`config.mk`:
```
export PLATFORM = asap7
export DESIGN_NAME = mult_tree_tail
export DESIGN_NICKNAME = d
export VERILOG_FILES = /design/src/rtl/mult_pkg.sv /design/src/rtl/csa3_2_w64.sv /design/src/rtl/mult_tree_tail.sv
export SDC_FILE = /design/constraint.sdc
export NUM_CORES = 1
export LEC_CHECK = 0
export ABC_AREA = 0
export BUFFER_PORTS_ARGS = -buffer_cell BUFx2_ASAP7_75t_R
export CAP_MARGIN = 20
export CORE_MARGIN = 1.2
export CORE_UTILIZATION = 56
export CORNER = WC
export DETAILED_ROUTE_END_ITERATION = 10
export GPL_ROUTABILITY_DRIVEN = 0
export HOLD_SLACK_MARGIN = 2.0
export PLACE_DENSITY = 0.83
export SKIP_CTS_REPAIR_TIMING = 1
export SYNTH_ARGS = -nofsm -noshare
export SYNTH_HDL_FRONTEND = slang
export SYNTH_SLANG_ARGS = --single-unit
```
`constraint.sdc`:
```
# times in ps, capacitances in fF
create_clock -name clk -period 977 [get_ports clk]
set_input_delay 146.55 -clock clk [delete_from_list [all_inputs] [get_ports clk]]
set_output_delay 146.55 -clock clk [all_outputs]
set_load 1 [all_outputs]
```
`src/rtl/mult_pkg.sv`:
```
// ============================================================================
// Module  : mult_pkg
// Brief   : Shared widths, S1 payload type and word-select helper for the
//           multiplier tail stage.
// Rev     : 1.0  initial release
// ============================================================================
`default_nettype none

package mult_pkg;

  localparam int MULT_ROW_W = 64;
  localparam int MULT_RES_W = 32;
  localparam int MULT_TAG_W = 5;

  // Carry-save pair plus sideband, held between the 4:2 layer and the CPA.
  typedef struct packed {
    logic [MULT_ROW_W-1:0] s;
    logic [MULT_ROW_W-1:0] c;
    logic                  hi_sel;
    logic [MULT_TAG_W-1:0] tag;
  } s1_payload_t;

  function automatic logic [MULT_RES_W-1:0] mult_sel_word(
    input logic [MULT_ROW_W-1:0] prod,
    input logic                  hi_sel
  );
    return hi_sel ? prod[MULT_ROW_W-1 -: MULT_RES_W] : prod[MULT_RES_W-1:0];
  endfunction

endpackage

`default_nettype wire

```
`src/rtl/csa3_2_w64.sv`:
```
// ============================================================================
// Module  : csa3_2_w64
// Brief   : 3:2 carry-save adder; carry row is pre-shifted by one bit and the
//           carry out of the top bit is dropped (modulo 2^W arithmetic).
// Rev     : 1.0  initial release
// ============================================================================
`default_nettype none

module csa3_2_w64 #(
  parameter int W = 64
) (
  input  logic [W-1:0] i_a,
  input  logic [W-1:0] i_b,
  input  logic [W-1:0] i_c,
  output logic [W-1:0] o_sum,
  output logic [W-1:0] o_carry
);

  logic [W-1:0] w_maj;

  assign w_maj   = (i_a & i_b) | (i_a & i_c) | (i_b & i_c);
  assign o_sum   = i_a ^ i_b ^ i_c;
  assign o_carry = w_maj << 1;

endmodule

`default_nettype wire

```
`src/rtl/mult_tree_tail.sv`:
```
// ============================================================================
// Module  : mult_tree_tail
// Brief   : 4:2 carry-save layer + final CPA of the 32x32 multiplier, with
//           valid/ready flow control, flush and synchronous active-low reset.
//           Define MULT_TAIL_PIPE_EN for the two-stage (CSA | CPA) pipeline;
//           otherwise CSA and CPA share one cycle into the output register.
// Rev     : 1.0  initial release
// ============================================================================
`default_nettype none

module mult_tree_tail
  import mult_pkg::*;
#(
  parameter int TAG_W = MULT_TAG_W
) (
  input  logic                  clk,
  input  logic                  rst_n,
  input  logic                  in_valid_i,
  output logic                  in_ready_o,
  input  logic [MULT_ROW_W-1:0] row0_i,
  input  logic [MULT_ROW_W-1:0] row1_i,
  input  logic [MULT_ROW_W-1:0] row2_i,
  input  logic [MULT_ROW_W-1:0] row3_i,
  input  logic                  hi_sel_i,
  input  logic [TAG_W-1:0]      tag_i,
  input  logic                  flush_i,
  output logic                  out_valid_o,
  input  logic                  out_ready_i,
  output logic [MULT_RES_W-1:0] result_o,
  output logic [TAG_W-1:0]      tag_o
);

  logic [MULT_ROW_W-1:0] w_s1;
  logic [MULT_ROW_W-1:0] w_c1;
  logic [MULT_ROW_W-1:0] w_s2;
  logic [MULT_ROW_W-1:0] w_c2;

  logic [MULT_ROW_W-1:0] w_cpa_s;
  logic [MULT_ROW_W-1:0] w_cpa_c;
  logic                  w_cpa_hi;
  logic [TAG_W-1:0]      w_cpa_tag;
  logic                  w_cpa_valid;
  logic [MULT_ROW_W-1:0] w_prod;
  logic                  w_s2_adv;

  logic                  r_s2_valid;
  logic [MULT_RES_W-1:0] r_s2_result;
  logic [TAG_W-1:0]      r_s2_tag;

  csa3_2_w64 #(.W(MULT_ROW_W)) u_csa_a (
    .i_a     (row0_i),
    .i_b     (row1_i),
    .i_c     (row2_i),
    .o_sum   (w_s1),
    .o_carry (w_c1)
  );

  csa3_2_w64 #(.W(MULT_ROW_W)) u_csa_b (
    .i_a     (w_s1),
    .i_b     (w_c1),
    .i_c     (row3_i),
    .o_sum   (w_s2),
    .o_carry (w_c2)
  );

  assign w_s2_adv = !r_s2_valid || out_ready_i;

`ifdef MULT_TAIL_PIPE_EN
  s1_payload_t r_s1;
  logic        r_s1_valid;
  logic        w_s1_adv;

  assign w_s1_adv   = !r_s1_valid || w_s2_adv;
  assign in_ready_o = w_s1_adv;

  // Payload only loads on a real transfer so idle cycles do not toggle it.
  always_ff @(posedge clk) begin
    if (!rst_n) begin
      r_s1_valid <= 1'b0;
      r_s1       <= '0;
    end else if (flush_i) begin
      r_s1_valid <= 1'b0;
    end else if (w_s1_adv) begin
      r_s1_valid <= in_valid_i;
      if (in_valid_i) begin
        r_s1.s      <= w_s2;
        r_s1.c      <= w_c2;
        r_s1.hi_sel <= hi_sel_i;
        r_s1.tag    <= MULT_TAG_W'(tag_i);
      end
    end
  end

  assign w_cpa_s     = r_s1.s;
  assign w_cpa_c     = r_s1.c;
  assign w_cpa_hi    = r_s1.hi_sel;
  assign w_cpa_tag   = TAG_W'(r_s1.tag);
  assign w_cpa_valid = r_s1_valid;
`else
  assign in_ready_o  = w_s2_adv;
  assign w_cpa_s     = w_s2;
  assign w_cpa_c     = w_c2;
  assign w_cpa_hi    = hi_sel_i;
  assign w_cpa_tag   = tag_i;
  assign w_cpa_valid = in_valid_i;
`endif

  assign w_prod = w_cpa_s + w_cpa_c;

  always_ff @(posedge clk) begin
    if (!rst_n) begin
      r_s2_valid  <= 1'b0;
      r_s2_result <= '0;
      r_s2_tag    <= '0;
    end else if (flush_i) begin
      r_s2_valid <= 1'b0;
    end else if (w_s2_adv) begin
      r_s2_valid <= w_cpa_valid;
      if (w_cpa_valid) begin
        r_s2_result <= mult_sel_word(w_prod, w_cpa_hi);
        r_s2_tag    <= w_cpa_tag;
      end
    end
  end

  assign out_valid_o = r_s2_valid;
  assign result_o    = r_s2_result;
  assign tag_o       = r_s2_tag;

endmodule

`default_nettype wire

```
# Word-level counts from Yosys, hierarchy flattened
# Cells that the tools add are included.
# word_totals
in_bits	267
reg_bits	38
wordCells	25
output_inout_bits	39
# op_classes
bitwise_logic	16
addsub	1
reduce_logical	4
mux	1
# op_table
operator	count
bitwise AND 63 bit	6
bitwise XOR 64 bit	4
OR 63 bit	4
adder 64 bit	1
2-to-1 mux 32 bit	1
AND reduction 3 bit	1
NOT 1 bit	2
OR reduction 2 bit	1
zero test 1 bit	1
logical OR 1 bit	1

# Logic depth before layout (Yosys ltp)
# Gate-level depths: netlist of run 1.
# depth
word_depth	8
ltp_mapped	16
mapped_depth_nobuf	15

# Hierarchy
# A second synthesis of run 1 with hierarchy kept.
# hier_totals
hier_cells	1431
area_unflattened_um2	155.714
# by_module_without_submodules
mod	area_per_inst_um2	instances	seq_area_each_um2	cells_per_inst
mult_tree_tail	118.040	1	11.081	1045
csa3_2_w64	18.837	2	0.000	193

# Least setup slack after synthesis of run 1
# No wires, ideal clock.
# synth_path
kind	input -> register
from	input port row1_i[2]
to	register r_s2_result[19], in the netlist result_o[19]
required_ps	947.0
path_stages	15
path_slack_ps	63.4
n_path_buf	1
setup_time_ps	30.0
t_arrival_ps	883.5
cell_sequence	INVx1 FAx1 INVx1 FAx1 FAx1 INVx1 MAJx2 OA211x2 OA211x2 OA211x2 OA211x2 BUFx3 AO211x2 OR4x1 NAND2x1
# synth_via
elab_chain_cells	8
word_cells_on_any_way	15
classes_between	1 x add/sub; 1 x mux; 13 x bitwise
# synth_rtl
item	line_no	source
from (decl)	mult_tree_tail.sv:21	input logic [MULT_ROW_W-1:0] row1_i,
bitwise AND 63 bit	csa3_2_w64.sv:21	assign w_maj = (i_a & i_b) | (i_a & i_c) | (i_b & i_c);
OR 63 bit (2 in series)	csa3_2_w64.sv:21	
bitwise AND 63 bit	csa3_2_w64.sv:21	
OR 63 bit (2 in series)	csa3_2_w64.sv:21	
adder 64 bit *	mult_tree_tail.sv:108	assign w_prod = w_cpa_s + w_cpa_c;
2-to-1 mux 32 bit *	mult_pkg.sv:27	return hi_sel ? prod[MULT_ROW_W-1 -: MULT_RES_W] : prod[MULT_RES_W-1:0];
to (signal assigned)	mult_tree_tail.sv:120	r_s2_result <= mult_sel_word(w_prod, w_cpa_hi);
to (decl)	mult_tree_tail.sv:47	logic [MULT_RES_W-1:0] r_s2_result;
# Mark *: on every way between the ends. The rest lies on a longest branch, timed or not.
# A chain may end at the register's enable or synchronous reset.

# Final worst setup path of run 1
# layout_path
from	input port row1_i[14]
to	register r_s2_result[12], in the netlist result_o[12]
# Same word-level chain as after synthesis.

==> results of run 1 <==
## per-layer routing
metal	wire (um)	part of all wire [%]	up-vias	track usage [%]
M1	-	-	5089	-
M5	218	5.8	2	3.87
M7	0	0	-	0
M2	1240	33	7134	27.8
M4	516	14	194	3.37
M6	0	0	0	0
M3	1800	48	1075	25.4
## cell usage after synthesis (4+ instances only)
cell type / count / area [um2]
AND2x2: 139 / 12.2
AND3x1: 69 / 6.04
AND4x1: 42 / 4.29
AO211x2: 6 / 1.40
AO21x1: 109 / 9.54
AO221x1: 38 / 5.54
AO22x1: 7 / 0.919
AO31x2: 4 / 0.933
AO32x1: 7 / 0.816
AOI21x1: 20 / 2.33
AOI221x1: 6 / 1.22
AOI22x1: 4 / 0.583
BUFx2: 32 / 2.33
DFFHQNx1: 38 / 11.1
FAx1: 126 / 25.7
INVx1: 436 / 19.1
MAJx2: 62 / 8.14
NAND2x1: 16 / 1.40
NOR2x1: 13 / 1.14
NOR3x1: 4 / 0.642
OA211x2: 39 / 4.55
OA21x2: 53 / 5.41
OA31x2: 8 / 1.75
OAI21x1: 20 / 2.33
OR2x2: 40 / 3.50
OR3x1: 20 / 1.75
OR4x1: 11 / 1.12
XNOR2x2: 37 / 5.93
XOR2x2: 66 / 10.6
## cell type report
| class | count | area, um2 |
|---|---|---|
| inverters | 436 | 19.1 |
| multi-input cells | 976 | 121 |
| clock inverters | 3 | 0.248 |
| flip-flops and latches | 38 | 11.1 |
| well taps | 120 | 3.50 |
| fillers | 1464 | 88.9 |
| repair buffers | 318 | 23.2 |
| clock buffers | 5 | 0.510 |
## state kept, by name (all words and copies together), names as in the netlist
register / cells
tag_o: 5
out_valid_o: 1
result_o: 32
## cell families (layout without fill, tap and decap cells)
| kind of cell | Yosys count | after routing |
|---|---|---|
| compound gates | 325 | 325 |
| xor+xnor | 103 | 103 |
| fa+ha+maj | 188 | 188 |
| buf+inv | 471 | 762 |
| flops | 38 | 38 |
| simple gates | 360 | 360 |
## final timing paths
path | slack (ps) | endpoint | cells past startpoint
max | 85 | result_o[12]$_SDFFE_PN0P_ | 14
min | 88 | result_o[9]$_SDFFE_PN0P_ | 1
max reg2reg | 438 | result_o[16]$_SDFFE_PN0P_ | 8
min reg2reg | 88 | result_o[9]$_SDFFE_PN0P_ | 1
## critical path, stage by stage
cell and delay [ps]:
BUFx2 24, INVx1 20, FAx1 66, INVx1 31, FAx1 156, OA211x2 110, AO21x1 42, AO21x1 46
AO221x1 69, OA21x2 46, OR4x1 72, XOR2x2 59, AO21x1 27, OA211x2 39
## metrics by stage
| stage | total power (W) | instances | hold WS, ps | util, % |
|---|---|---|---|---|
| 2_1_floorplan | 0.000456 | 1485 | 82.5 | - |
| 3_3_place_gp | 0.000525 | 1888 | 86.7 | 66.5 |
| 3_5_place_dp | 0.000530 | 1888 | 86.0 | 66.5 |
| 4_1_cts | 0.000552 | 1896 | 87.3 | 66.8 |
| 5_1_grt | 0.000576 | 1896 | 92.6 | 66.8 |
| 6_report | 0.000556 | 1896 | 87.6 | 66.8 |
## power breakdown
part	switching [W]	total (W)	internal, W
sequential	0.00000229	0.0000481	0.0000457
clock	0.0000140	0.0000225	0.00000848
combinational	0.000242	0.000486	0.000243
==> results by group, run 1 <==
STA
  – Final period util: between 90% and 100%
  – Slack of the critical path: 85.0 ps
  – RSZ-0062 raised after global routing: false
  – Setup TNS: 0 ps
  – Fmax: 1120 MHz
  – Worst-margin pin slew: 263 ps
  – # setup viols final: 0
  – Minimum clock period: 892 ps
  – Fin. max-slew vios: 0
  – Final hold vios: 0
  – Clock Skew: ~4.6 ps
  – Rel. slew slack: 17.7%

Setup path
  – Worst Path Arrival: 955 ps
  – Kind of critical path: input port to flop
  – Crit path from: row1_i[14]
  – Crit path capture type: flop
  – Critical Path Start Type: input port
  – Worst endpoint required time: 1040 ps
  – Critical-path maximum fanout: 4
  – Reg2reg start: out_valid_o$_SDFFE_PP0P_

Clock network
  – CTS tree: built
  – Worst-Skew Late Latency: 83 ps
  – CTS max path bufs: 2
  – CTS Root Cell: BUFx4
  – CTS clk-pin slew, worst paths: 37 ps
  – CTS buffer count: 5
  – H-tree depth: 2
  – Sink Count: 38

Synth
  – Top FF cell, synth: DFFHQNx1
  – Synth cell types: 35
  – Average size of a mapped cell: 0.104 um2
  – Post-Syn Nets: 1878
  – Asr flop ratio synth: 0%
  – Yosys Warn Count: 1
  – Largest family of logic cells by synthesized area: compound AO/OA/AOI/OAI gates
  – Sequential area share after synthesis: 7.20%
  – Seq cells post-synth: 38
  – Post-synthesis simple-gate area fraction: 21.3%
  – Post-synthesis xor/xnor area fraction: 10.7%
  – Post-synthesis compound-gate area fraction: roughly a quarter
  – Syn Inst Count: 1485
  – Mapped cell area: 154 um2
  – Area share of fa/ha/maj cells after synthesis: 22.0%

Pwr
  – Cell Pwr Density: 3110 nW/um2
  – Static Leak: approximately 1800 nW
  – Peak VDD IR: ~1600 uV

Die
  – Initial Utilization: 57.5%
  – Io pins: roughly 310
  – Placement row count: 60
  – Chip width: 19.0 um
  – Die area: 360 um2
  – Die Ht: roughly 19 um
  – Placeable Area: around 270 um2

Detailed routing
  – Detailed Routing Iterations Pass 1: 4
  – Vias/cell: 7.12
  – Via Count: 13.5k
  – Final ANT Viol Nets: 0
  – Routed wire length: 3770 um
  – Routed len/inst: 1.99 um
  – DRC: 0
  – 1st-iter DRT viols: roughly 310

Hold path
  – Hold_sp: result_o[9]$_SDFFE_PN0P_
  – Hold Path Class: flop to flop

Final layout
  – Commonest cells after routing, fill and taps aside: INVx1, BUFx2, AND2x2
  – Share of layout cells above drive strength 1: 44.0%
  – Nets: 2168
  – ANT cells: 0
  – Syn-to-layout area delta: 16.2%
  – Post-route design area: between 150 and 200 um2
  – Leading cell type in the layout, fill and taps excluded: INVx1

Place
  – Placed instance area: 178 um2
  – Port bufs: 305
  – Pre-CTS WS: -8.92 ps
  – Final HPWL DP: ~3400 um

Run
  – Max Cap Violations: 0

GRT
  – Largest net degree at the start of global routing: 35
  – First-pass GRT wire length: ~6000 um
  – GRT Util Overall: 12.4%
  – Gr ovfl total: 0
  – Vias in the first global route: 13.1k

Run status
  – Outcome: complete, no violations
Note: power is estimated with default switching activity, not from simulation.
==> run 2: changes to the inputs <==
Settings changed: ABC_AREA 0 to 1, CORE_UTILIZATION 56 to 58, PLACE_DENSITY 0.83 to 0.84.
==> run 2 against run 1 <==
Net effect:
- combinational power grew 24%
- synthesized cell count grew 23%
- critical path depth rose by 2
- largest cell class unchanged
- clock skew is 0.41 ps higher
- via count grew 8.6%
- total power is 20% higher
- maximum frequency is 9.6% higher
- critical path type unchanged
- hold slack gained 1.2 ps
==> results by group, run 2 <==
STA
  – Setup TNS: 0 ps (unchanged)
  – Final hold vios: 0 (unchanged)
  – Final period util: 83.3% (-8.0 points)
  – Worst-margin pin slew: 278 ps (+14.8 ps)
  – Rel. slew slack: 13.0% (-4.6 points)
  – Minimum clock period: 814 ps (-78.1 ps)
  – Clock Skew: 4.98 ps (+0.412 ps)
  – Fin. max-slew vios: 0 (unchanged)
  – # setup viols final: 0 (unchanged)
  – Fmax: 1230 MHz (+9.6%)
  – RSZ-0062 raised after global routing: false

GRT
  – Largest net degree at the start of global routing: 37 (+5.7%)
  – Vias in the first global route: 14.6k (+12%)
  – Gr ovfl total: 0 (unchanged)
  – First-pass GRT wire length: 6810 um (+13%)
  – GRT Util Overall: 12.8% (+0.45 points)

Run status
  – Outcome: complete, no violations

Synth
  – Post-Syn Nets: 2222 (+18%)
  – Average size of a mapped cell: 0.0981 um2 (-5.4%)
  – Seq cells post-synth: 38 (unchanged)
  – Top FF cell, synth: DFFHQNx1
  – Synth area leaders: INVx1, FAx1, AOI21x1
  – Asr flop ratio synth: 0% (unchanged)
  – Mapped cell area: 179 um2 (+17%)
  – Leading area contributor after synthesis: INVx1
  – Commonest cells post-synth: INVx1, AOI21x1, NAND2x1, OAI21x1, NOR2x1
  – Synth cell types: 30 (-14%)
  – Count leader, synth: INVx1
  – Sequential area share after synthesis: 6.18% (-1.0 points)
  – Syn Inst Count: 1829 (+23%)
  – Synth top area share: 14.4% (-2.3 points)
  – Yosys Warn Count: 1 (unchanged)

Place
  – Placed instance area: 204 um2 (+15%)
  – Final HPWL DP: 3930 um (+16%)
  – Cells after DPL: 2250 (+19%)
  – Port bufs: 305 (unchanged)

Detailed routing
  – Max Used Layer: M6
  – Final ANT Viol Nets: 0 (unchanged)
  – Detailed Routing Iterations Pass 1: 4 (unchanged)
  – DRC: 0 (unchanged)
  – Via Count: 14.7k (+8.6%)
  – M2 Wirelength: 1400 um (+13%)
  – 1st-iter DRT viols: 153 (-50%)
  – Routed wire length: 4210 um (+12%)
  – Routed len/inst: 1.87 um (-6.1%)
  – Vias/cell: 6.49 (-8.8%)
  – WL M4: 544 um (+5.4%)
  – M3 WL: 2010 um (+12%)

Setup path
  – Kind of critical path: input port to flop
  – CP Cell Sequence: BUFx2, INVx1, FAx1, INVx1, FAx1, XOR2x2, NAND2x1, NOR2x1, AND2x4, INVx1, OAI21x1, INVx2, NAND2x1, XOR2x2, AOI21x1, AOI21x1
  – Crit-path max cell delay: 161 ps (+5 ps)
  – Critical Path Start Type: input port
  – Crit path capture type: flop
  – Worst Path Arrival: 881 ps (-75 ps)
  – Worst endpoint required time: 1044 ps (+4 ps)
  – Crit-path slowest cell: FAx1
  – Critical-path maximum fanout: 3 (-1)
  – Most frequent CP cell: INVx1

Final layout
  – Fin util: 67.8% (+1.0 points)
  – Leading cell type in the layout, fill and taps excluded: INVx1
  – ANT cells: 0 (unchanged)
  – Share of layout cells above drive strength 1: 27.1% (-17 points)
  – Final Non-Filler Cells: 2258 (+19%)
  – Post-route design area: 205 um2 (+15%)
  – Commonest cells after routing, fill and taps aside: INVx1, BUFx2, AOI21x1
  – Largest register FFs: 32 (unchanged)
  – Nets: 2522 (+16%)
  – Syn-to-layout area delta: 14.3%

Die
  – Die Ht: 20.0 um (+5.3%)
  – Initial Utilization: 59.4% (+1.8 points)
  – Die area: 400 um2 (+11%)
  – Placement row count: 64 (+6.7%)
  – Chip width: 20.0 um (+5.3%)
  – Placeable Area: 302 um2 (+13%)
  – Io pins: 306 (unchanged)

Hold path
  – Hold Path Class: input port to flop

Clock network
  – CTS tree: built
  – CTS max path bufs: 2 (unchanged)
  – CTS clk-pin slew, worst paths: 42 ps (+5 ps)
  – CTS Root Cell: BUFx4
  – Worst-Skew Late Latency: 88 ps (+5 ps)
  – CTS buffer count: 5 (unchanged)
  – Sink Count: 38 (unchanged)
  – H-tree depth: 2 (unchanged)

Pwr
  – Peak VDD IR: 1090 uV (-30%)
  – Cell Pwr Density: 3270 nW/um2 (+5.0%)
  – Static Leak: 1940 nW (+6.2%)
  – Tot Pwr: 0.000670 W (+20%)

Run
  – Max Cap Violations: 0 (unchanged)
-- run 2: cell types whose count changed in the layout (fill, tap and decap cells not counted), sizes merged, moves of 20 or more --
cell   previous run  this run
NAND2            16       212
AOI21            20       201
INV             439       606
NOR2             13       166
OAI21            20       159
AND2            139        56
AND3             69         2
MAJ              62         1
AO21            109        67
AND4             42         1
AO221            38         0
OA211            39         1
OR2              40         9
XOR2             66        86
-- run 2: path summary, 6_finish.rpt --
check | startpoint | endpoint | slack (ps) | cells after the start
worst min register to register | result_o[12]$_SDFFE_PN0P_ | result_o[12]$_SDFFE_PN0P_ | 99 | 2
worst max-delay path | row1_i[28] | result_o[30]$_SDFFE_PN0P_ | 163 | 16
worst min-delay path | tag_i[1] | tag_o[1]$_SDFFE_PN0P_ | 89 | 2
worst max register to register | out_valid_o$_SDFFE_PP0P_ | result_o[25]$_SDFFE_PN0P_ | 402 | 7
-- run 2: cell families after synthesis --
logic type / count (synthesis) / synth area share (%)
flip-flops: 38 / 6.18
XOR/XNOR: 108 / 9.69
AO/OA/AOI/OAI: 466 / 28.9
AND/OR/NAND/NOR: 470 / 25.2
buffers and inverters: 620 / 15.6
adder cells (fa/ha/maj): 127 / 14.4
-- run 2: cell type report --
| class | instances | area, um2 |
|---|---|---|
| clock inverters | 3 | 0.248 |
| fillers | 1703 | 97.3 |
| clock buffers | 5 | 0.510 |
| well taps | 128 | 3.73 |
| multi-input cells | 1171 | 140 |
| repair buffers | 310 | 22.6 |
| flip-flops and latches | 38 | 11.1 |
| inverters | 603 | 26.6 |
-- run 2: per-layer routing --
metal / GRT usage, % / vias to the layer above
M7: 0 / -
M6: 0 / 0
M5: 4.36 / 2
M4: 3.60 / 202
M3: 25.9 / 1058
M2: 28.6 / 7691
M1: - / 5706
-- run 2: worst max-delay path: cells and delay by family --
family,cells,cell delay (ps)
and+or+nand+nor,4,147
adders and majority gates,2,248
xor gates and xnor gates,2,147
AOI/OAI and AO/OA,3,64
buffers and inverters,5,123
-- run 2: stage by stage --
stage | hold slack (ps) | setup WS, ps
3_5_place_dp | 98.1 | 63.4
5_1_grt | 83.1 | 118
3_3_place_gp | 97.7 | 81.4
6_report | 88.8 | 163
4_1_cts | 88.5 | 159
2_1_floorplan | 95.1 | 154
-- run 2: report_power, final --
part	switching, W	leakage [nW]	internal, W
Combinational	0.000370	1830	0.000230
Sequential	0.00000220	104	0.0000415
Clock	0.0000156	12.1	0.00000851
Total	0.000388	1940	0.000280
